The PDK used here is ASAP7 with modified .lib files: the timing, capacitance and power values were changed, while the .lef, .gds and wire RC files are unchanged. All results below are for the modified .lib, and differ from what the original PDK gives.

**src/rtl/vga_text_pkg.sv**
```systemverilog
// Shared constants for the 80x30 VGA text controller: reference 640x480@60
// timing, glyph cell geometry and the two colour codes.
package vga_text_pkg;

  localparam int H_TOTAL      = 800;
  localparam int V_TOTAL      = 525;
  localparam int H_SYNC_START = 656;
  localparam int H_SYNC_END   = 751;
  localparam int V_SYNC_START = 490;
  localparam int V_SYNC_END   = 491;

  localparam int CHAR_W = 8;
  localparam int CHAR_H = 16;

  localparam logic [2:0] COLOR_BG = 3'b000;
  localparam logic [2:0] COLOR_FG = 3'b111;

endpackage

```
**src/rtl/vga_timing_gen.sv**
```systemverilog
// Pixel-tick divider plus horizontal/vertical counters. Produces the raw
// (unpipelined) active/sync flags and the frame wrap strobe.
module vga_timing_gen
  import vga_text_pkg::*;
#(
  parameter int CLK_DIV  = 2,
  parameter int H_ACTIVE = 640,
  parameter int H_FP     = H_SYNC_START - 640,
  parameter int H_SYNC   = H_SYNC_END - H_SYNC_START + 1,
  parameter int H_BP     = H_TOTAL - 1 - H_SYNC_END,
  parameter int V_ACTIVE = 480,
  parameter int V_FP     = V_SYNC_START - 480,
  parameter int V_SYNC   = V_SYNC_END - V_SYNC_START + 1,
  parameter int V_BP     = V_TOTAL - 1 - V_SYNC_END
) (
  input  logic       clk,
  input  logic       rst_n,
  output logic       tick,
  output logic [9:0] hcount,
  output logic [9:0] vcount,
  output logic       active,
  output logic       hs_raw,
  output logic       vs_raw,
  output logic       frame_wrap,
  output logic       frame_start
);

  localparam int DIV_W = $clog2(CLK_DIV);
  localparam logic [DIV_W-1:0] DIV_LAST = DIV_W'(CLK_DIV - 1);

  localparam logic [9:0] H_LAST     = 10'(H_ACTIVE + H_FP + H_SYNC + H_BP - 1);
  localparam logic [9:0] V_LAST     = 10'(V_ACTIVE + V_FP + V_SYNC + V_BP - 1);
  localparam logic [9:0] H_VIS      = 10'(H_ACTIVE);
  localparam logic [9:0] V_VIS      = 10'(V_ACTIVE);
  localparam logic [9:0] HS_FIRST   = 10'(H_ACTIVE + H_FP);
  localparam logic [9:0] HS_LAST    = 10'(H_ACTIVE + H_FP + H_SYNC - 1);
  localparam logic [9:0] VS_FIRST   = 10'(V_ACTIVE + V_FP);
  localparam logic [9:0] VS_LAST    = 10'(V_ACTIVE + V_FP + V_SYNC - 1);

  logic [DIV_W-1:0] div_cnt;
  logic             h_wrap;
  logic             v_wrap;

  assign tick       = (div_cnt == DIV_LAST);
  assign h_wrap     = (hcount == H_LAST);
  assign v_wrap     = (vcount == V_LAST);
  assign frame_wrap = tick && h_wrap && v_wrap;

  assign active = (hcount < H_VIS) && (vcount < V_VIS);
  assign hs_raw = !((hcount >= HS_FIRST) && (hcount <= HS_LAST));
  assign vs_raw = !((vcount >= VS_FIRST) && (vcount <= VS_LAST));

  // System-clock divider: one pixel tick every CLK_DIV clocks.
  always_ff @(posedge clk or negedge rst_n) begin
    if (!rst_n) begin
      div_cnt <= '0;
    end else if (tick) begin
      div_cnt <= '0;
    end else begin
      div_cnt <= div_cnt + 1'b1;
    end
  end

  // Raster position; vcount advances only when the line wraps.
  always_ff @(posedge clk or negedge rst_n) begin
    if (!rst_n) begin
      hcount <= '0;
      vcount <= '0;
    end else if (tick) begin
      if (h_wrap) begin
        hcount <= '0;
        vcount <= v_wrap ? 10'd0 : vcount + 10'd1;
      end else begin
        hcount <= hcount + 10'd1;
      end
    end
  end

  // One-clock pulse in the clock where the counters first read (0,0).
  always_ff @(posedge clk or negedge rst_n) begin
    if (!rst_n) begin
      frame_start <= 1'b0;
    end else begin
      frame_start <= frame_wrap;
    end
  end

endmodule

```
**src/rtl/vga_text_controller.sv**
```systemverilog
// Text-mode VGA controller: three-tick fetch pipeline (text RAM -> font ROM
// -> pixel select), blinking underline cursor and sync/blank alignment.
module vga_text_controller
  import vga_text_pkg::*;
#(
  parameter int CLK_DIV      = 2,
  parameter int H_ACTIVE     = 640,
  parameter int H_FP         = 16,
  parameter int H_SYNC       = 96,
  parameter int H_BP         = 48,
  parameter int V_ACTIVE     = 480,
  parameter int V_FP         = 10,
  parameter int V_SYNC       = 2,
  parameter int V_BP         = 33,
  parameter int COLS         = 80,
  parameter int BLINK_FRAMES = 30
) (
  input  logic        clk,
  input  logic        rst_n,
  output logic [11:0] char_addr,
  input  logic [7:0]  char_data,
  output logic [11:0] font_addr,
  input  logic [7:0]  font_data,
  input  logic [6:0]  cursor_col,
  input  logic [4:0]  cursor_row,
  input  logic        cursor_en,
  output logic [2:0]  color,
  output logic        hsync,
  output logic        vsync,
  output logic        blank_n,
  output logic        frame_start
);

  localparam int CW_BITS = $clog2(CHAR_W);
  localparam int CH_BITS = $clog2(CHAR_H);
  localparam int BLINK_W = (BLINK_FRAMES > 1) ? $clog2(BLINK_FRAMES) : 1;
  localparam logic [BLINK_W-1:0] BLINK_LAST = BLINK_W'(BLINK_FRAMES - 1);
  localparam logic [11:0] COLS_A   = 12'(COLS);
  localparam logic [6:0]  COLS_C   = 7'(COLS);
  localparam logic [5:0]  ROWS_C   = 6'(V_ACTIVE / CHAR_H);
  localparam logic [3:0]  UL_FIRST = 4'(CHAR_H - 2);

  logic       tick;
  logic [9:0] hcount;
  logic [9:0] vcount;
  logic       active;
  logic       hs_raw;
  logic       vs_raw;
  logic       frame_wrap;

  vga_timing_gen #(
    .CLK_DIV  (CLK_DIV),
    .H_ACTIVE (H_ACTIVE),
    .H_FP     (H_FP),
    .H_SYNC   (H_SYNC),
    .H_BP     (H_BP),
    .V_ACTIVE (V_ACTIVE),
    .V_FP     (V_FP),
    .V_SYNC   (V_SYNC),
    .V_BP     (V_BP)
  ) u_timing (
    .clk         (clk),
    .rst_n       (rst_n),
    .tick        (tick),
    .hcount      (hcount),
    .vcount      (vcount),
    .active      (active),
    .hs_raw      (hs_raw),
    .vs_raw      (vs_raw),
    .frame_wrap  (frame_wrap),
    .frame_start (frame_start)
  );

  logic [6:0]         cell_col;
  logic [5:0]         cell_row;
  logic [3:0]         glyph_row;
  logic [2:0]         pix_col;
  logic [11:0]        cell_addr;
  logic               cursor_hit;
  logic [BLINK_W-1:0] blink_cnt;
  logic               blink_phase;

  assign cell_col  = 7'(hcount >> CW_BITS);
  assign cell_row  = 6'(vcount >> CH_BITS);
  assign glyph_row = vcount[3:0];
  assign pix_col   = hcount[2:0];
  assign cell_addr = {6'd0, cell_row} * COLS_A + {5'd0, cell_col};

  // Underline cursor: bottom two glyph rows of the selected cell, lit only
  // in the "on" blink phase. Out-of-range cursor positions never match.
  assign cursor_hit = cursor_en && blink_phase
                      && (cursor_col < COLS_C) && ({1'b0, cursor_row} < ROWS_C)
                      && (cell_col == cursor_col) && (cell_row == {1'b0, cursor_row})
                      && (glyph_row >= UL_FIRST);

  // Blink phase flips every BLINK_FRAMES frame wraps.
  always_ff @(posedge clk or negedge rst_n) begin
    if (!rst_n) begin
      blink_cnt   <= '0;
      blink_phase <= 1'b0;
    end else if (frame_wrap) begin
      if (blink_cnt == BLINK_LAST) begin
        blink_cnt   <= '0;
        blink_phase <= ~blink_phase;
      end else begin
        blink_cnt <= blink_cnt + 1'b1;
      end
    end
  end

  logic [2:0] s1_hlo;
  logic [3:0] s1_vlo;
  logic       s1_active;
  logic       s1_hs;
  logic       s1_vs;
  logic       s1_cursor;

  // Stage 1: issue the text RAM address and capture the per-pixel context.
  always_ff @(posedge clk or negedge rst_n) begin
    if (!rst_n) begin
      char_addr <= '0;
      s1_hlo    <= '0;
      s1_vlo    <= '0;
      s1_active <= 1'b0;
      s1_hs     <= 1'b1;
      s1_vs     <= 1'b1;
      s1_cursor <= 1'b0;
    end else if (tick) begin
      char_addr <= cell_addr;
      s1_hlo    <= pix_col;
      s1_vlo    <= glyph_row;
      s1_active <= active;
      s1_hs     <= hs_raw;
      s1_vs     <= vs_raw;
      s1_cursor <= cursor_hit;
    end
  end

  logic [2:0] s2_hlo;
  logic       s2_active;
  logic       s2_hs;
  logic       s2_vs;
  logic       s2_cursor;

  // Stage 2: character code is back from text RAM; issue the font ROM address.
  always_ff @(posedge clk or negedge rst_n) begin
    if (!rst_n) begin
      font_addr <= '0;
      s2_hlo    <= '0;
      s2_active <= 1'b0;
      s2_hs     <= 1'b1;
      s2_vs     <= 1'b1;
      s2_cursor <= 1'b0;
    end else if (tick) begin
      font_addr <= {char_data, s1_vlo};
      s2_hlo    <= s1_hlo;
      s2_active <= s1_active;
      s2_hs     <= s1_hs;
      s2_vs     <= s1_vs;
      s2_cursor <= s1_cursor;
    end
  end

  // Stage 3: pick the glyph bit (bit 7 leftmost) and register all outputs together.
  always_ff @(posedge clk or negedge rst_n) begin
    if (!rst_n) begin
      color   <= COLOR_BG;
      hsync   <= 1'b1;
      vsync   <= 1'b1;
      blank_n <= 1'b0;
    end else if (tick) begin
      color   <= (s2_active && (font_data[3'd7 - s2_hlo] || s2_cursor)) ? COLOR_FG : COLOR_BG;
      hsync   <= s2_hs;
      vsync   <= s2_vs;
      blank_n <= s2_active;
    end
  end

endmodule

```
**config.mk**
```make
export PLATFORM = asap7
export DESIGN_NAME = vga_text_controller
export DESIGN_NICKNAME = d
export VERILOG_FILES = /design/src/rtl/vga_text_pkg.sv /design/src/rtl/vga_timing_gen.sv /design/src/rtl/vga_text_controller.sv
export SDC_FILE = /design/constraint.sdc
export NUM_CORES = 1
export LEC_CHECK = 0
export ABC_AREA = 1
export BUFFER_PORTS_ARGS = -buffer_cell BUFx3_ASAP7_75t_R
export CAP_MARGIN = 15
export CORE_MARGIN = 1
export CORE_UTILIZATION = 63
export CORNER = TC
export CTS_CLUSTER_SIZE = 14
export DETAILED_ROUTE_END_ITERATION = 16
export PLACE_DENSITY = 0.87
export SLEW_MARGIN = 20
export SYNTH_ARGS = -nofsm -noshare
export SYNTH_HDL_FRONTEND = slang
export SYNTH_SLANG_ARGS = --single-unit
export TC_NLDM_LIB_FILES = /design/modified/asap7sc7p5t_AO_RVT_TT_nldm_211120.lib /design/modified/asap7sc7p5t_INVBUF_RVT_TT_nldm_220122.lib /design/modified/asap7sc7p5t_OA_RVT_TT_nldm_211120.lib /design/modified/asap7sc7p5t_SIMPLE_RVT_TT_nldm_211120.lib /design/modified/asap7sc7p5t_SEQ_RVT_TT_nldm_220123.lib
```
**constraint.sdc**
```tcl
# times in ps, capacitances in fF
create_clock -name clk -period 530 [get_ports clk]
set_input_delay 26.5 -clock clk [delete_from_list [all_inputs] [get_ports clk]]
set_output_delay 26.5 -clock clk [all_outputs]
set_load 5 [all_outputs]
```
**asap7_excerpts/config.mk**
```make
# From asap7/config.mk (excerpt)
# A value set with ?= is a default, which the design's own settings replace.
export DONT_USE_CELLS          = *x1p*_ASAP7* *xp*_ASAP7*
export DONT_USE_CELLS          += SDF* ICG*
export MIN_ROUTING_LAYER       ?= M2
export MIN_CLK_ROUTING_LAYER   ?= M4
export MAX_ROUTING_LAYER       ?= M7
```
**asap7_excerpts/tech.lef**
```lef
# From asap7/lef/asap7_tech_1x_201209.lef (excerpt)
LAYER M2
  TYPE ROUTING ;
  DIRECTION HORIZONTAL ;
  WIDTH 0.018 ;
  PITCH 0.045 0.036 ;
END M2
LAYER M3
  TYPE ROUTING ;
  DIRECTION VERTICAL ;
  PITCH 0.036 ;
  WIDTH 0.018 ;
END M3
LAYER M4
  TYPE ROUTING ;
  DIRECTION HORIZONTAL ;
  PITCH 0.048 ;
  WIDTH 0.024 ;
END M4
LAYER M5
  TYPE ROUTING ;
  DIRECTION VERTICAL ;
  PITCH 0.048 ;
  WIDTH 0.024 ;
END M5
LAYER M6
  TYPE ROUTING ;
  DIRECTION HORIZONTAL ;
  PITCH 0.064 ;
  WIDTH 0.032 ;
END M6
LAYER M7
  TYPE ROUTING ;
  DIRECTION VERTICAL ;
  PITCH 0.064 ;
  WIDTH 0.032 ;
  TYPE ROUTING ;
  DIRECTION VERTICAL ;
END M7
# From asap7/lef/asap7sc7p5t_28_R_1x_220121a.lef (excerpt)
SITE asap7sc7p5t
  CLASS CORE ;
  SIZE 0.054 BY 0.270 ;
END asap7sc7p5t
```
**asap7_excerpts/setRC.tcl**
```tcl
# From asap7/setRC.tcl (excerpt)
# Resistance in kohm and capacitance in fF, per um of wire. Final timing uses extracted values instead.
set_layer_rc -layer M2 -resistance 4.62311E-02 -capacitance 1.84542E-01
set_layer_rc -layer M3 -resistance 3.63251E-02 -capacitance 1.53955E-01
set_layer_rc -layer M4 -resistance 2.03083E-02 -capacitance 1.89434E-01
set_layer_rc -layer M5 -resistance 1.93005E-02 -capacitance 1.71593E-01
set_layer_rc -layer M6 -resistance 1.18619E-02 -capacitance 1.76146E-01
set_layer_rc -layer M7 -resistance 1.25311E-02 -capacitance 1.47030E-01
set_wire_rc -signal -resistance 3.23151E-02 -capacitance 1.73323E-01
set_wire_rc -clock -resistance 5.13971E-02 -capacitance 1.44549E-01
```
**asap7_excerpts/modified/cells.lib**
```liberty
/* modified .lib (not the original values) */
/* Excerpt of the modified library that the flow read. It holds, for a selection of cell families,
   the type with the most instances after synthesis of the first run. Some cells of the worst setup
   path after synthesis of the first run are included. Delay tables are given for some arcs of that
   path, cut to the rows and columns near its slews and loads. Where several tables fit an arc's
   edges, the slowest sets its delay; tables that set no delay on this path are left out. The other
   tables are samples, cut to their first index points. Units and nominal conditions, the same in
   each file, are given once. Other cells, attributes and tables are omitted. */
/* /design/modified/asap7sc7p5t_AO_RVT_TT_nldm_211120.lib (modified) */
library (asap7sc7p5t_AO_RVT_TT_nldm_211120) {
  delay_model : table_lookup;
  capacitive_load_unit (1,ff);
  leakage_power_unit : "1pW";
  time_unit : "1ps";
  voltage_unit : "1V";
  input_threshold_pct_fall : 50;
  input_threshold_pct_rise : 50;
  nom_voltage : 0.7;
  output_threshold_pct_fall : 50;
  output_threshold_pct_rise : 50;
  slew_lower_threshold_pct_fall : 10;
  slew_lower_threshold_pct_rise : 10;
  slew_upper_threshold_pct_fall : 90;
  slew_upper_threshold_pct_rise : 90;
  lu_table_template (delay_template_7x7_x1) {
    variable_1 : input_net_transition;
    variable_2 : total_output_net_capacitance;
  }
  power_lut_template (power_template_7x7_x1) {
    variable_1 : input_transition_time;
    variable_2 : total_output_net_capacitance;
  }
  cell (AO21x1_ASAP7_75t_R) {
    area : 0.08748;
    leakage_power () {
      value : 107.986;
    }
    pin (Y) {
      direction : output;
      function : "(A1 * A2) + (B)";
      timing () {
        related_pin : "A1";
        timing_sense : positive_unate;
        timing_type : combinational;
        cell_rise (delay_template_7x7_x1) {
          index_1 ("5, 10");
          index_2 ("0.72, 1.44, 2.88");
          values ( \
            "15.9871, 19.1249, 24.8267", \
            "17.0494, 20.1857, 25.8823" \
          );
        }
      }
      internal_power () {
        related_pin : "B";
        when : "(!A1 * !A2)";
        rise_power (power_template_7x7_x1) {
          index_1 ("5, 10, 20");
          index_2 ("0.72, 1.44");
          values ( \
            "0.0950077, 0.0988184", \
            "0.0910973, 0.0946928", \
            "0.0872658, 0.0902961" \
          );
        }
      }
    }
    pin (A1) {
      direction : input;
      capacitance : 0.489302;
      rise_capacitance : 0.489302;
      fall_capacitance : 0.481782;
    }
    pin (A2) {
      direction : input;
      capacitance : 0.501618;
      rise_capacitance : 0.501618;
      fall_capacitance : 0.501257;
    }
    pin (B) {
      direction : input;
      capacitance : 0.502249;
      rise_capacitance : 0.496769;
      fall_capacitance : 0.502249;
    }
  }
}
/* /design/modified/asap7sc7p5t_INVBUF_RVT_TT_nldm_220122.lib (modified) */
library (asap7sc7p5t_INVBUF_RVT_TT_nldm_211120) {
  lu_table_template (delay_template_7x7_x1) {
    variable_1 : input_net_transition;
    variable_2 : total_output_net_capacitance;
  }
  cell (BUFx2_ASAP7_75t_R) {
    area : 0.0729;
    leakage_power () {
      value : 147.34;
    }
    pin (Y) {
      direction : output;
      function : "A";
    }
    pin (A) {
      direction : input;
      capacitance : 0.65182;
      rise_capacitance : 0.65182;
      fall_capacitance : 0.651761;
    }
  }
  cell (BUFx6f_ASAP7_75t_R) {
    area : 0.1458;
    pin (Y) {
      direction : output;
      function : "A";
      timing () {
        related_pin : "A";
        timing_sense : positive_unate;
        timing_type : combinational;
        cell_fall (delay_template_7x7_x1) {
          index_1 ("10, 20, 40");
          index_2 ("2.88, 5.76, 11.52, 23.04");
          values ( \
            "14.6792, 16.547, 19.674, 25.2528", \
            "17.6461, 19.4875, 22.6148, 28.1803", \
            "22.6372, 24.5699, 27.8058, 33.417" \
          );
        }
      }
    }
    pin (A) {
      direction : input;
      capacitance : 1.4675;
      rise_capacitance : 1.46606;
      fall_capacitance : 1.4675;
    }
  }
  cell (INVx1_ASAP7_75t_R) {
    area : 0.04374;
    leakage_power () {
      value : 62.4137;
    }
    pin (Y) {
      direction : output;
      function : "!A";
      timing () {
        related_pin : "A";
        timing_sense : negative_unate;
        timing_type : combinational;
        cell_fall (delay_template_7x7_x1) {
          index_1 ("20, 40");
          index_2 ("1.44, 2.88");
          values ( \
            "10.1645, 13.9853", \
            "13.5452, 18.6832" \
          );
        }
      }
    }
    pin (A) {
      direction : input;
      capacitance : 0.533138;
      rise_capacitance : 0.533138;
      fall_capacitance : 0.532896;
    }
  }
}
/* /design/modified/asap7sc7p5t_OA_RVT_TT_nldm_211120.lib (modified) */
library (asap7sc7p5t_OA_RVT_TT_nldm_211120) {
  lu_table_template (delay_template_7x7_x1) {
    variable_1 : input_net_transition;
    variable_2 : total_output_net_capacitance;
  }
  cell (OAI21x1_ASAP7_75t_R) {
    area : 0.11664;
    leakage_power () {
      value : 203.123;
    }
    pin (Y) {
      direction : output;
      function : "(!A1 * !A2) + (!B)";
      timing () {
        related_pin : "A2";
        timing_sense : negative_unate;
        timing_type : combinational;
        cell_rise (delay_template_7x7_x1) {
          index_1 ("5, 10, 20");
          index_2 ("0.72, 1.44, 2.88");
          values ( \
            "7.0259, 8.95444, 12.7817", \
            "7.94981, 9.88373, 13.7246", \
            "9.62764, 11.7019, 15.5421" \
          );
        }
      }
    }
    pin (A1) {
      direction : input;
      capacitance : 0.912168;
      rise_capacitance : 0.912168;
      fall_capacitance : 0.899581;
    }
    pin (A2) {
      direction : input;
      capacitance : 0.781048;
      rise_capacitance : 0.781048;
      fall_capacitance : 0.780986;
    }
    pin (B) {
      direction : input;
      capacitance : 1.02557;
      rise_capacitance : 1.02381;
      fall_capacitance : 1.02557;
    }
  }
}
/* /design/modified/asap7sc7p5t_SIMPLE_RVT_TT_nldm_211120.lib (modified) */
library (asap7sc7p5t_SIMPLE_RVT_TT_nldm_211120) {
  lu_table_template (delay_template_7x7_x1) {
    variable_1 : input_net_transition;
    variable_2 : total_output_net_capacitance;
  }
  power_lut_template (power_template_7x7_x1) {
    variable_1 : input_transition_time;
    variable_2 : total_output_net_capacitance;
  }
  cell (AND2x2_ASAP7_75t_R) {
    area : 0.08748;
    leakage_power () {
      value : 259.13;
    }
    pin (Y) {
      direction : output;
      function : "(A * B)";
      timing () {
        related_pin : "A";
        timing_sense : positive_unate;
        timing_type : combinational;
        cell_rise (delay_template_7x7_x1) {
          index_1 ("5, 10, 20");
          index_2 ("1.44, 2.88");
          values ( \
            "12.754, 15.1059", \
            "13.5491, 15.8938", \
            "15.0643, 17.405" \
          );
        }
      }
    }
    pin (A) {
      direction : input;
      capacitance : 0.483326;
      rise_capacitance : 0.483326;
      fall_capacitance : 0.470103;
    }
    pin (B) {
      direction : input;
      capacitance : 0.526322;
      rise_capacitance : 0.526025;
      fall_capacitance : 0.526322;
    }
  }
  cell (FAx1_ASAP7_75t_R) {
    area : 0.20412;
    leakage_power () {
      value : 171.873;
    }
    pin (CON) {
      direction : output;
      function : "(!A * !B) + (!A * !CI) + (!B * !CI)";
    }
    pin (SN) {
      direction : output;
      function : "(A * B * !CI) + (A * !B * CI) + (!A * B * CI) + (!A * !B * !CI)";
      timing () {
        related_pin : "CON";
        timing_sense : negative_unate;
        timing_type : combinational_rise;
        when : "(!A * !B * CI)";
        cell_rise (delay_template_7x7_x1) {
          index_1 ("20, 40, 80");
          index_2 ("0.72, 1.44");
          values ( \
            "11.8769, 15.037", \
            "15.638, 19.657", \
            "20.6461, 26.2849" \
          );
        }
      }
    }
    pin (A) {
      direction : input;
      capacitance : 1.51638;
      rise_capacitance : 1.51333;
      fall_capacitance : 1.51638;
    }
    pin (B) {
      direction : input;
      capacitance : 1.65727;
      rise_capacitance : 1.65656;
      fall_capacitance : 1.65727;
    }
    pin (CI) {
      direction : input;
      capacitance : 1.2404;
      rise_capacitance : 1.23861;
      fall_capacitance : 1.2404;
    }
  }
  cell (NAND2x1_ASAP7_75t_R) {
    area : 0.08748;
    leakage_power () {
      value : 98.5343;
    }
    pin (Y) {
      direction : output;
      function : "(!A) + (!B)";
      timing () {
        related_pin : "B";
        timing_sense : negative_unate;
        timing_type : combinational;
        cell_fall (delay_template_7x7_x1) {
          index_1 ("10, 20, 40");
          index_2 ("0.72, 1.44");
          values ( \
            "4.96768, 6.26744", \
            "6.23164, 7.99637", \
            "7.87126, 10.3085" \
          );
        }
      }
      internal_power () {
        related_pin : "B";
        rise_power (power_template_7x7_x1) {
          index_1 ("5, 10, 20");
          index_2 ("0.72, 1.44");
          values ( \
            "0.190017, 0.197576", \
            "0.182542, 0.188464", \
            "0.175147, 0.179653" \
          );
        }
      }
    }
    pin (A) {
      direction : input;
      capacitance : 0.821852;
      rise_capacitance : 0.821852;
      fall_capacitance : 0.791796;
    }
    pin (B) {
      direction : input;
      capacitance : 0.821975;
      rise_capacitance : 0.82074;
      fall_capacitance : 0.821975;
    }
  }
  cell (NOR2x1_ASAP7_75t_R) {
    area : 0.08748;
    leakage_power () {
      value : 65.6502;
    }
    pin (Y) {
      direction : output;
      function : "(!A * !B)";
      timing () {
        related_pin : "A";
        timing_sense : negative_unate;
        timing_type : combinational;
        cell_fall (delay_template_7x7_x1) {
          index_1 ("20, 40");
          index_2 ("1.44, 2.88");
          values ( \
            "12.3201, 15.9729", \
            "16.4924, 21.0488" \
          );
        }
      }
    }
    pin (A) {
      direction : input;
      capacitance : 0.821115;
      rise_capacitance : 0.790269;
      fall_capacitance : 0.821115;
    }
    pin (B) {
      direction : input;
      capacitance : 0.834088;
      rise_capacitance : 0.834088;
      fall_capacitance : 0.832062;
    }
  }
  cell (OR3x1_ASAP7_75t_R) {
    area : 0.08748;
    leakage_power () {
      value : 96.8108;
    }
    pin (Y) {
      direction : output;
      function : "(A) + (B) + (C)";
      timing () {
        related_pin : "A";
        timing_sense : positive_unate;
        timing_type : combinational;
        cell_rise (delay_template_7x7_x1) {
          index_1 ("5, 10, 20");
          index_2 ("0.72, 1.44, 2.88");
          values ( \
            "11.7081, 14.4012, 19.519", \
            "13.1828, 15.8707, 20.9966", \
            "15.7128, 18.4072, 23.5388" \
          );
        }
      }
    }
    pin (A) {
      direction : input;
      capacitance : 0.644745;
      rise_capacitance : 0.644745;
      fall_capacitance : 0.642459;
    }
    pin (B) {
      direction : input;
      capacitance : 0.602838;
      rise_capacitance : 0.5905;
      fall_capacitance : 0.602838;
    }
    pin (C) {
      direction : input;
      capacitance : 0.603149;
      rise_capacitance : 0.589661;
      fall_capacitance : 0.603149;
    }
  }
  cell (TIEHIx1_ASAP7_75t_R) {
    area : 0.04374;
    leakage_power () {
      value : 1.15742;
    }
    pin (H) {
      direction : output;
      function : "1";
    }
  }
  cell (XOR2x2_ASAP7_75t_R) {
    area : 0.16038;
    leakage_power () {
      value : 265.617;
    }
    pin (Y) {
      direction : output;
      function : "(A * !B) + (!A * B)";
      timing () {
        related_pin : "B";
        timing_sense : negative_unate;
        timing_type : combinational;
        when : "A";
        cell_rise (delay_template_7x7_x1) {
          index_1 ("5, 10, 20");
          index_2 ("1.44, 2.88");
          values ( \
            "23.4248, 26.1539", \
            "24.6779, 27.4072", \
            "27.1724, 29.9012" \
          );
        }
      }
    }
    pin (A) {
      direction : input;
      capacitance : 0.95767;
      rise_capacitance : 0.872713;
      fall_capacitance : 0.95767;
    }
    pin (B) {
      direction : input;
      capacitance : 1.01091;
      rise_capacitance : 1.01091;
      fall_capacitance : 1.00291;
    }
  }
}
/* /design/modified/asap7sc7p5t_SEQ_RVT_TT_nldm_220123.lib (modified) */
library (asap7sc7p5t_SEQ_RVT_TT_nldm_220123) {
  lu_table_template (delay_template_7x7) {
    variable_1 : input_net_transition;
    variable_2 : total_output_net_capacitance;
  }
  power_lut_template (passive_power_template_7x1) {
    variable_1 : input_transition_time;
  }
  cell (DFFASRHQNx1_ASAP7_75t_R) {
    area : 0.37908;
    leakage_power () {
      value : 453.031;
    }
    pin (QN) {
      direction : output;
      function : "IQN";
      timing () {
        related_pin : "CLK";
        timing_sense : non_unate;
        timing_type : rising_edge;
        cell_fall (delay_template_7x7) {
          index_1 ("5, 10");
          index_2 ("1.44, 2.88");
          values ( \
            "29.6478, 34.2802", \
            "30.5275, 35.1622" \
          );
        }
      }
    }
    pin (CLK) {
      direction : input;
      capacitance : 0.486044;
      rise_capacitance : 0.486044;
      fall_capacitance : 0.484151;
      internal_power () {
        when : "(!D * !RESETN * !SETN * !QN)";
        rise_power (passive_power_template_7x1) {
          index_1 ("5, 10, 20");
          values ( \
            "0.267014, 0.264108, 0.259228" \
          );
        }
      }
    }
    pin (D) {
      direction : input;
      capacitance : 0.589763;
      rise_capacitance : 0.589763;
      fall_capacitance : 0.586693;
    }
    pin (RESETN) {
      direction : input;
      capacitance : 0.776779;
      rise_capacitance : 0.776779;
      fall_capacitance : 0.77419;
    }
    pin (SETN) {
      direction : input;
      capacitance : 1.13342;
      rise_capacitance : 1.1311;
      fall_capacitance : 1.13342;
    }
    ff (IQN,IQNN) {
      clear : "!SETN";
      clocked_on : "CLK";
      next_state : "!D";
      preset : "!RESETN";
    }
  }
}
```
(results with the modified .lib)
* Cells and area after synthesis of the first run, for the excerpt's cell types *
cells by type
  cell type         number  area (um2)
  INVx1             88      3.849
  DFFASRHQNx1       74      28.052
  NAND2x1           48      4.199
  AO21x1            47      4.112
  NOR2x1            47      4.112
  XOR2x2            25      4.010
  OAI21x1           21      2.449
  AND2x2            16      1.400
  BUFx2             15      1.094
  OR3x1             7       0.612
  FAx1              3       0.612
  BUFx6f            1       0.146
  TIEHIx1           1       0.044
  other types (25)  86      10.279
  all cells         479     64.968

* Slew, load and delay along the worst setup path after synthesis of the first run *
Ideal clock, no wire load.

start of the path
  path type = reg-to-reg
  launch clock arrival = 0.0 ps

arc by arc
  cell type    pins       edges         slew at the input (ps)  fanout  output load (fF)  arc delay (ps)  arrival at the output (ps)
  DFFASRHQNx1  CLK -> QN  rise -> fall  0.0                     1       1.47              28.9            28.9
  BUFx6f       A -> Y     fall -> fall  14.3                    7       8.02              19.0            47.9
  XOR2x2       B -> Y     fall -> rise  11.5                    3       2.77              27.6            75.4
  NAND2x1      B -> Y     rise -> fall  13.2                    1       0.53              5.0             80.4
  INVx1        A -> Y     fall -> rise  5.5                     1       1.24              7.0             87.4
  FAx1         CI -> CON  rise -> fall  10.1                    2       1.49              14.7            102.1
  FAx1         CON -> SN  fall -> rise  23.6                    1       0.53              11.7            113.8
  INVx1        A -> Y     rise -> fall  23.1                    3       2.46              13.5            127.3
  NAND3x1      C -> Y     fall -> rise  16.1                    3       2.43              15.5            142.8
  NOR2x1       A -> Y     rise -> fall  21.1                    2       2.03              14.1            156.9
  XOR2x2       B -> Y     fall -> fall  15.9                    1       0.78              19.8            176.7
  OAI21x1      A2 -> Y    fall -> rise  7.0                     1       0.59              7.0             183.7

at the end point
  arrival = 183.7 ps
  data required time = 519.6 ps
  setup slack = 335.9 ps

(results with the modified .lib)
==> results of run 1 <==
==> power breakdown <==
part / switching (mW) / internal [mW] / total (mW)
registers: 0.000694 / 0.107 / 0.108
clock network: 0.0690 / 0.0487 / 0.118
logic: 0.0142 / 0.0120 / 0.0262
==> critical path, cell delays in order, from the launching register on <==
cell and delay [ps]:
DFFASRHQNx1 67, BUFx12f 33, INVx1 13, BUFx3 48, AND3x1 23, AND5x1 25, NAND3x1 6, BUFx2 15
OAI22x1 7, BUFx2 18
==> Yosys cell counts <==
| cell | n | area [um2] |
|---|---|---|
| FAx1 | 3 | 0.612 |
| OA21x2 | 2 | 0.204 |
| OA211x2 | 2 | 0.233 |
| OA22x2 | 2 | 0.292 |
| NAND3x1 | 17 | 2.73 |
| INVx1 | 88 | 3.85 |
| BUFx2 | 15 | 1.09 |
| TIEHIx1 | 1 | 0.0437 |
| AOI22x1 | 1 | 0.146 |
| INVx6 | 1 | 0.117 |
| OR5x1 | 2 | 0.233 |
| INVx4 | 1 | 0.0875 |
| AO21x1 | 47 | 4.11 |
| OR2x2 | 1 | 0.0875 |
| OAI22x1 | 3 | 0.437 |
| DFFASRHQNx1 | 74 | 28.1 |
| XNOR2x2 | 1 | 0.160 |
| AO22x1 | 1 | 0.131 |
| NOR2x1 | 47 | 4.11 |
| NAND2x1 | 48 | 4.20 |
| NAND2x2 | 3 | 0.437 |
| OR3x1 | 7 | 0.612 |
| OR4x1 | 2 | 0.204 |
| INVx3 | 1 | 0.0729 |
| AOI21x1 | 10 | 1.17 |
| AO32x1 | 2 | 0.233 |
| OAI21x1 | 21 | 2.45 |
| INVx2 | 5 | 0.292 |
| AND2x2 | 16 | 1.40 |
| XOR2x2 | 25 | 4.01 |
| AND4x1 | 2 | 0.204 |
| NOR3x1 | 1 | 0.160 |
| XOR2x1 | 1 | 0.175 |
| BUFx6f | 1 | 0.146 |
| NOR2x2 | 3 | 0.437 |
| AND3x1 | 16 | 1.40 |
| AND5x1 | 4 | 0.467 |
| BUFx3 | 2 | 0.175 |
==> placed cells by master (no fill, tap or decap), types with 2 or more instances in the layout <==
cell type     instances
INVx1                88
DFFASRHQNx1          74
TIEHIx1              74
BUFx3                62
NAND2x1              48
NOR2x1               47
AO21x1               47
BUFx2                31
XOR2x2               25
OAI21x1              21
NAND3x1              17
AND3x1               16
AND2x2               16
AOI21x1              10
OR3x1                 7
INVx2                 5
AND5x1                4
NOR2x2                3
INVx4                 3
NAND2x2               3
OAI22x1               3
FAx1                  3
OR4x1                 2
AND4x1                2
OR5x1                 2
AO32x1                2
OA22x2                2
OA21x2                2
OA211x2               2
CKINVDCx6p67          2
BUFx24                2
==> area by class of cell <==
class                   instances  area [um2]  share of cell area, %
multi-input cells             290        31.0                   39.4
repair buffers                 86        7.73                   9.80
flip-flops and latches         74        28.1                   35.6
inverters                      96        4.42                   5.60
clock inverters                 5       0.977                   1.24
tie cells                      74        3.24                   4.11
clock buffers                  11        1.24                   1.57
well taps                      74        2.16                   2.74
==> worst min-delay path by stage <==
stage | startpoint | end | slack [ps] | depth (start not counted)
CTS | char_data[3] | font_addr[7] | 0.2 | 3
finish | rst_n | char_addr[10] | 11 | 3
global placement | color[1] | color[1] | 29 | 1
global route | char_data[5] | font_addr[9] | 9 | 4
detailed placement | color[1] | color[1] | 29 | 1
floorplan | rst_n | hsync | 13 | 0
==> kinds of logic after synthesis <==
group	count (synthesis)	synth area share (%)
xor+xnor	27	6.69
simple gates	169	25.7
other cells	1	0.0673
compound gates	91	14.5
fa+ha+maj	3	0.943
buf+inv	114	8.98
flops	74	43.2
==> state kept, by name, indices dropped and copies added, names as in the netlist, 3 cells and up <==
signal           cells
font_addr           12
u_timing.vcount     10
s1_vlo               4
char_addr           12
blink_cnt            5
u_timing.hcount     10
s1_hlo               3
s2_hlo               3
==> through the flow <==
stage	hold slack, ps	total power [mW]	cells	worst slack (ps)
2_1_floorplan	12.9	0.122	552	336
3_3_place_gp	28.7	0.134	670	267
3_5_place_dp	28.8	0.134	670	265
4_1_cts	0.167	0.250	702	231
5_1_grt	9.43	0.260	710	239
6_report	11.4	0.252	710	255
==> metal layers <==
layer	up-vias	wire length (um)	global-route usage (%)
M1	1719	-	-
M2	2400	407	22.6
M3	245	584	19.4
M4	44	107	2.85
M5	0	37	2.92
M6	0	0	0
M7	-	0	0
==> what timing repair did <==
| action | in CTS | in global routing |
|---|---|---|
| hold buffers | 16 | 6 |
| setup buffers | 0 | 0 |
| hold endpoints to repair | 9 | 37 |
==> results.txt, run 1 <==
CTS buffer count = 9
Slew Viols, Final = 0
Crit-path max FO = 48
Synthesized area = 65.0 um2
Outcome = complete, no violations
Layout cell share with drive strength beyond 1 = 25.9%
Gates resized, CTS repair = 0
Skew-Pair Late Insertion Delay = 58 ps
Mapped Cells = 479
Least-Margin Pin Slew = 132 ps
GR Util All Layers = 9.70%
Core ar. = 101 um2
Crit path to = s1_cursor
FF-to-FF setup slack = 255 ps
Arrival time at the worst endpoint = 322 ps
Worst reg2reg path endpoint = s1_cursor
Synth warnings = 1
CTS Buffer Depth = 2
Critical Path RT = 577 ps
HPWL Detailed = 835 um
Clk_skew = 6.01 ps
DIE WIDTH = 12.2 um
Max Cap Viol = 0
Die H = 12.2 um
Die Footprint = 148 um2
Nets = 665
Worst Path Class, Setup = register to register
Synth Register Bits = 74
Vias in the first global route = 4174
Placed cell area = 74.3 um2
Pin count of the biggest net entering global routing = 75
Layout filler cell count = 455
RR Startpoint = u_timing.tick
Drt first pass iters = 3
Unrepaired setup endpoints after global routing = no
Initial core utilization = 64.4%
Utilization after layout = 78.2%
Period utilisation layout = 52.0%
Peak VDD IR = 2.43 mV
Per-cell routed wire length = 1.60 um
Post-route setup TNS = 0 ps
Reg2Reg Depth = 9
Via density = 6.21
# IOs = 62
Placer congestion estimate = 0.529
Routed WL = 1140 um
FMAX = 3.63 GHz
CTS root buf = BUFx2
Synth unique cells = 38
Slew margin rel. = 58.8%
Drt drc = 0
Final setup viols = 0
Reg clk slew, reported paths = 35 ps
Design area = 78.8 um2
Port buffer count = 61
Final Hold Fails = 0
Endpoint class of the critical path = register
GR Overflow Total = 0
Register area share after synthesis = 43.2%
Initial drt markers = 120
First-pass GRT wire length = 1900 um
Clock sink count = 74
N_diodes = 0
Startpoint class of the critical path = register
Final min period = 275 ps
H-tree lvl count = 3
CTS tree = done
Hold crit path type = primary input to async pin
Worst Setup SP = u_timing.tick
Row cnt = 37
Routed Antenna Nets = 0
Vias = 4408
Power density over cell area = 3190 mW/mm2
Syn avg cell area = 0.136 um2
Area Overhead vs Synth = 21.4%
Static leakage power = 78.0 nW
No activity file was read; power rests on OpenSTA's default activity.
==> run 2, diff against run 1 <==
--- a/config.mk
+++ b/config.mk
@@ -9,11 +9,11 @@
 export BUFFER_PORTS_ARGS = -buffer_cell BUFx3_ASAP7_75t_R
 export CAP_MARGIN = 15
 export CORE_MARGIN = 1
-export CORE_UTILIZATION = 63
+export CORE_UTILIZATION = 59
 export CORNER = TC
 export CTS_CLUSTER_SIZE = 14
 export DETAILED_ROUTE_END_ITERATION = 16
-export PLACE_DENSITY = 0.87
+export PLACE_DENSITY = 0.82
 export SLEW_MARGIN = 20
 export SYNTH_ARGS = -nofsm -noshare
 export SYNTH_HDL_FRONTEND = slang
==> constraint.sdc (replaced) <==
# times in ps, capacitances in fF
create_clock -name clk -period 270 [get_ports clk]
set_input_delay 13.5 -clock clk [delete_from_list [all_inputs] [get_ports clk]]
set_output_delay 13.5 -clock clk [all_outputs]
set_load 5 [all_outputs]
(results with the modified .lib)
==> run 2 against run 1 <==
Effect of this change:
- flip-flop and latch count unchanged
- critical path type unchanged
- first-iteration DRC count is 3.3% lower
- non-clock buffer count is 8 higher
- combinational power up 97%
- core utilization decreased by 4.7 points
- global-route usage down 0.24 points
- cell area is 0.37% lower
- sequential power up 96%
- critical endpoint is now char_addr[11]
==> results.txt, run 2 (synthesis gave the netlist of run 1 again) <==
CTS buffer count = 9
Utilization after layout = 73.5%
Peak VDD IR = 3.06 mV
DIE WIDTH = 12.5 um
CTS Hold Buffers Added = 25
CTS tree = done
CTS Buffer Depth = 2
Nets = 673
FMAX = 4.71 GHz
Slew Viols, Final = 0
Vias in the first global route = 4162
Power density over cell area = 5660 mW/mm2
Final Hold Fails = 0
Max Cap Viol = 0
GR Util All Layers = 9.46%
Layout filler cell count = 549
Startpoint class of the critical path = register
Crit-path max FO = 7
Most common cell after layout, fill and taps aside = INVx1
Gates resized, CTS repair = 0
Core ar. = 107 um2
Clk_skew = 6.84 ps
Worst hold slack = 3.85 ps
Worst Path Class, Setup = register to register
CP Cell Sequence = INVx1 > NAND2x1 > NAND2x1 > INVx1 > FAx1 > INVx1 > NAND3x1 > INVx1 > NAND2x2 > NAND2x1 > NAND2x1 > NAND2x1 > NAND2x1 > NAND2x1 > OAI21x1
Drt first pass iters = 3
CP peak stage delay = 46 ps
Biggest regs = char_addr (12), font_addr (12)
Reg clk slew, reported paths = 34 ps
Initial drt markers = 116
Via density = 6.13
Most frequent cells in the layout = 89 x INVx1, 74 x DFFASRHQNx1, 74 x TIEHIx1, 63 x BUFx3, 48 x NAND2x1
Clock sink count = 74
Slew margin rel. = 65.5%
HPWL Detailed = 846 um
Skew-Pair Late Insertion Delay = 57 ps
Reg area = 28.1 um2
Die Footprint = 156 um2
Hold crit path type = primary input to register
Routed WL = 1130 um
H-tree lvl count = 3
Final min period = 212 ps
Vias = 4410
Routed Antenna Nets = 0
Placer congestion estimate = 0.552
Pin count of the biggest net entering global routing = 45
Endpoint class of the critical path = register
Post-CTS setup buffer count = 0
Port buffer count = 61
Layout cell share with drive strength beyond 1 = 26.7%
# IOs = 62
Post-route setup TNS = 0 ps
Period utilisation layout = 78.6%
Static leakage power = 76.6 nW
Arrival time at the worst endpoint = 255 ps
Most used cell, CP = NAND2x1
CP max stage cell = DFFASRHQNx1
N_diodes = 0
Drt drc = 0
Area of the multi-input gates = 31.0 um2
Outcome = complete, no violations
GR Overflow Total = 0
Per-cell routed wire length = 1.57 um
Critical Path RT = 313 ps
Row cnt = 38
Unrepaired setup endpoints after global routing = no
Area Overhead vs Synth = 20.9%
First-pass GRT wire length = 1910 um
Final setup viols = 0
Die H = 12.5 um
Least-Margin Pin Slew = 111 ps
Initial core utilization = 60.8%
CTS root buf = BUFx2
[run 2: path summary, 6_finish.rpt]
kind	to	startpoint	depth (start not counted)	slack, ps
max reg2reg	char_addr[11]	u_timing.vcount[8]	15	58
min in group asynchronous	s2_hs	rst_n	4	7
min reg2reg	s2_hs	s1_hs	1	25
max in group asynchronous	char_addr[6]	rst_n	5	185
min	s1_cursor	cursor_row[0]	5	4
max	char_addr[11]	u_timing.vcount[8]	15	58
[run 2: metal layers]
| layer | part of all wire, % | global-route usage [%] | wire length, um | up-vias |
|---|---|---|---|---|
| M1 | - | - | - | 1734 |
| M2 | 35 | 20.6 | 393 | 2371 |
| M3 | 51 | 20.0 | 580 | 261 |
| M4 | 10 | 2.93 | 113 | 44 |
| M5 | 3.9 | 2.65 | 44 | 0 |
| M6 | 0 | 0 | 0 | 0 |
| M7 | 0 | 0 | 0 | - |
[run 2: cell type report]
cell class                      instances  share of cell area (%)
Clock buffer                           10                    1.02
Clock inverter                          6                    1.21
Inverter                               96                    5.62
Multi-Input combinational cell        290                    39.5
Sequential cell                        74                    35.7
Tap cell                               76                    2.82
Tie cell                               74                    4.12
Timing Repair Buffer                   94                    9.99
[run 2: worst max-delay path, delay by kind of cell, from the launching register on]
kind                     cells  cell delay [ps]
flip-flops                   1               46
AND/OR/NAND/NOR              9               72
buffers and inverters        4               51
AO/OA/AOI/OAI                1                7
adder cells (fa/ha/maj)      1               21
[run 2: where the power goes]
group	internal (mW)	switching, mW	total, mW
clock network	0.0556	0.126	0.182
registers	0.211	0.00131	0.212
logic	0.0234	0.0280	0.0515
total	0.290	0.155	0.445
[run 2: per-stage QoR]
| step | worst slack (ps) | instance area (um2) | power (mW) | cells |
|---|---|---|---|---|
| floorplan | 75.9 | 68.2 | 0.240 | 552 |
| global placement | 65.6 | 74.6 | 0.263 | 674 |
| detailed placement | 61.6 | 74.6 | 0.263 | 674 |
| CTS | 57.8 | 78.2 | 0.444 | 715 |
| global route | 48.7 | 78.6 | 0.459 | 720 |
| finish | 57.8 | 78.6 | 0.445 | 720 |
==> run 3, diff against run 2 <==
--- a/config.mk
+++ b/config.mk
@@ -5,11 +5,11 @@
 export SDC_FILE = /design/constraint.sdc
 export NUM_CORES = 1
 export LEC_CHECK = 0
-export ABC_AREA = 1
+export ABC_AREA = 0
 export BUFFER_PORTS_ARGS = -buffer_cell BUFx3_ASAP7_75t_R
 export CAP_MARGIN = 15
 export CORE_MARGIN = 1
-export CORE_UTILIZATION = 59
+export CORE_UTILIZATION = 58
 export CORNER = TC
 export CTS_CLUSTER_SIZE = 14
 export DETAILED_ROUTE_END_ITERATION = 16
==> constraint.sdc (replaced) <==
# times in ps, capacitances in fF
create_clock -name clk -period 220 [get_ports clk]
set_input_delay 11 -clock clk [delete_from_list [all_inputs] [get_ports clk]]
set_output_delay 11 -clock clk [all_outputs]
set_load 5 [all_outputs]
(results with the modified .lib)
==> run 3 against run 2 <==
Effect of this change:
- the run now ends with setup timing unresolved
- area after synthesis decreased by 8.1%
- critical endpoint is now char_addr[10]
- count of clock-buffer cells in the layout is 4 higher
- largest cell class is now registers
- setup slack got worse by 70 ps
- critical path depth is 6 lower
- cell area is 4.6% lower
- clock power is 84% higher
- fmax down 8.8%
- flip-flop and latch count did not move
- wire length decreased by 1.6%
- worst hold slack worse by 0.54 ps
==> results.txt, run 3 <==
Outcome = finished, violations left
Failing checks = setup timing
HPWL Detailed = 804 um
Nets = 624
Final min period = 233 ps
CTS tree = done
Post-synth ARST share = 100%
Power density over cell area = 8820 mW/mm2
Port buffer count = 61
Arrival time at the worst endpoint = 277 ps
GR Util All Layers = 9.42%
CP max stage cell = DFFASRHQNx1
Vias in the first global route = 3987
Synthesized area = 59.7 um2
Crit-path max FO = 4
CTS root buf = BUFx2
Mapped Cells = 417
Buf/Inv on CP = 1
Drt drc = 0
Max Cap Viol = 0
Routed WL = 1110 um
RR Startpoint = u_timing.vcount[7]
Power, Total = 0.661 mW
Largest area contributor in the synthesized netlist = DFFASRHQNx1
Clock sink count = 74
Die Footprint = 147 um2
Post-synth top cells = 74 x DFFASRHQNx1, 71 x INVx1, 37 x NAND2x1
Drt first pass iters = 3
Clk_skew = 6.02 ps
Startpoint class of the critical path = register
DIE WIDTH = 12.1 um
Most frequent cells in the layout = 80 x BUFx3, 74 x DFFASRHQNx1, 74 x TIEHIx1, 70 x INVx1, 38 x BUFx2
Synth warnings = 1
Register area share after synthesis = 47.0%
Most used cell, CP = XNOR2x2
Period utilisation layout = 106%
Layout filler cell count = 498
N_diodes = 0
FMAX = 4.30 GHz
CP Cell Sequence = XNOR2x2 > OR2x2 > INVx2 > FAx1 > XOR2x2 > XNOR2x2 > XNOR2x2 > AND4x1 > AO221x1
Skew-Pair Late Insertion Delay = 57 ps
Final Hold Fails = 0
Static leakage power = 82.0 nW
Synth top area cells = DFFASRHQNx1 47%, NAND2x1 5.4%, INVx1 5.2%
Per-cell routed wire length = 1.66 um
Critical Path RT = 264 ps
Vias = 4232
Initial core utilization = 59.2%
CTS Buffer Depth = 2
Synth Register Bits = 74
Most common cell in the netlist = DFFASRHQNx1
Slew margin rel. = 62.5%
Prevailing post-synth register cell = DFFASRHQNx1
Routed Antenna Nets = 0
Worst Setup SP = u_timing.vcount[7]
Layout cell share with drive strength beyond 1 = 39.2%
Endpoint class of the critical path = register
First-pass GRT wire length = 1830 um
Worst Path Class, Setup = register to register
Placer congestion estimate = 0.536
Setup ws final = -12.6 ps
Unrepaired setup endpoints after global routing = yes
Via density = 6.33
Biggest regs = char_addr (12), font_addr (12)
Area Overhead vs Synth = 25.6%
Peak VDD IR = 4.67 mV
Die H = 12.1 um
Pin count of the biggest net entering global routing = 55
Least-Margin Pin Slew = 120 ps
Final setup viols = 3
# IOs = 62
Pre-CTS setup slack = -7.68 ps
FF-to-FF setup slack = -13 ps
GR Overflow Total = 0
CP peak stage delay = 35 ps
CP top delay family = XOR/XNOR gates
Top-area cell type share of the netlist area = 47.0%
Hold crit path type = primary input to async pin
Syn avg cell area = 0.143 um2
Core ar. = 101 um2
H-tree lvl count = 3
Most common cell after layout, fill and taps aside = BUFx3
Initial drt markers = 161
Post-CTS setup buffer count = 0
Reg clk slew, reported paths = 34 ps
Slew Viols, Final = 0
Synth unique cells = 33
CTS buffer count = 9
Row cnt = 37
[run 3: changes by cell type after synthesis, moves of 9 or more]
cell and delta:
OAI21x1 -16, NAND2x1 -11, INVx1 -17, XOR2x2 -10, OA21x2 +27, AND2x2 +9, OR3x1 +9, AO21x1 -22
XNOR2x2 +18, NOR2x1 -37, NAND3x1 -16
[run 3: metal layers]
layer	track usage, %	vias up	routed length [um]
M1	-	1614	-
M2	20.9	2329	407
M3	19.9	260	573
M4	2.26	29	107
M5	3.00	0	25
M6	0	0	0
M7	0	-	0
[run 3: path summary, 6_finish.rpt]
path                                 end  cells past startpoint
max                        char_addr[10]                      9
min                         char_addr[1]                      4
max reg2reg                char_addr[10]                      9
min reg2reg                        s2_vs                      1
max in group asynchronous          s1_vs                      4
min in group clk                color[1]                      6
[run 3: area by class of cell]
type	instances	area, um2	share of cell area, %
clock inverters	2	0.190	0.253
flip-flops and latches	74	28.1	37.4
multi-input cells	249	26.8	35.8
tie cells	74	3.24	4.32
well taps	74	2.16	2.88
inverters	71	3.12	4.16
repair buffers	111	9.40	12.5
clock buffers	14	1.97	2.63
[run 3: kinds of logic (layout without fill, tap and decap cells)]
kind of cell | Yosys count | after routing | share of synthesized area (%)
simple gates | 133 | 133 | 20.7
buf+inv | 93 | 198 | 8.14
compound gates | 79 | 79 | 14.0
flops | 74 | 74 | 47.0
xor+xnor | 34 | 34 | 9.14
fa+ha+maj | 3 | 3 | 1.03
other cells | 1 | 74 | 0.0733
[run 3: stage by stage]
stage	instance area [um2]	hold WS (ps)	setup TNS, ps	std cells	utilization [%]
2_1_floorplan	63.0	-2.60	-121	490	-
3_3_place_gp	70.6	28.0	-5.43	624	70.0
3_5_place_dp	70.6	28.8	-15.6	624	70.0
4_1_cts	74.3	0.201	-27.5	661	73.6
5_1_grt	74.9	0.680	-48.6	669	74.3
6_report	74.9	3.31	-31.8	669	74.3
[run 3: worst reg2reg max path, delay by kind of cell (launching register included)]
kind / cells / stage delay [ps]
xor+xnor: 4 / 103
fa+ha+maj: 1 / 17
buf+inv: 1 / 6
compound gates: 1 / 18
simple gates: 2 / 41
flops: 1 / 35
[run 3: what timing repair did]
action	in CTS	in global routing
resized for setup	0	1
endpoints found under the setup margin	3	6
pin swaps	1	2
endpoints found under the hold margin	37	8
hold buffers	21	8
[run 3: power by group]
part	total, mW	switching [mW]	internal [mW]
Sequential	0.259	0.000718	0.259
Clock	0.335	0.154	0.181
Combinational	0.0671	0.0353	0.0318
Total	0.661	0.190	0.471
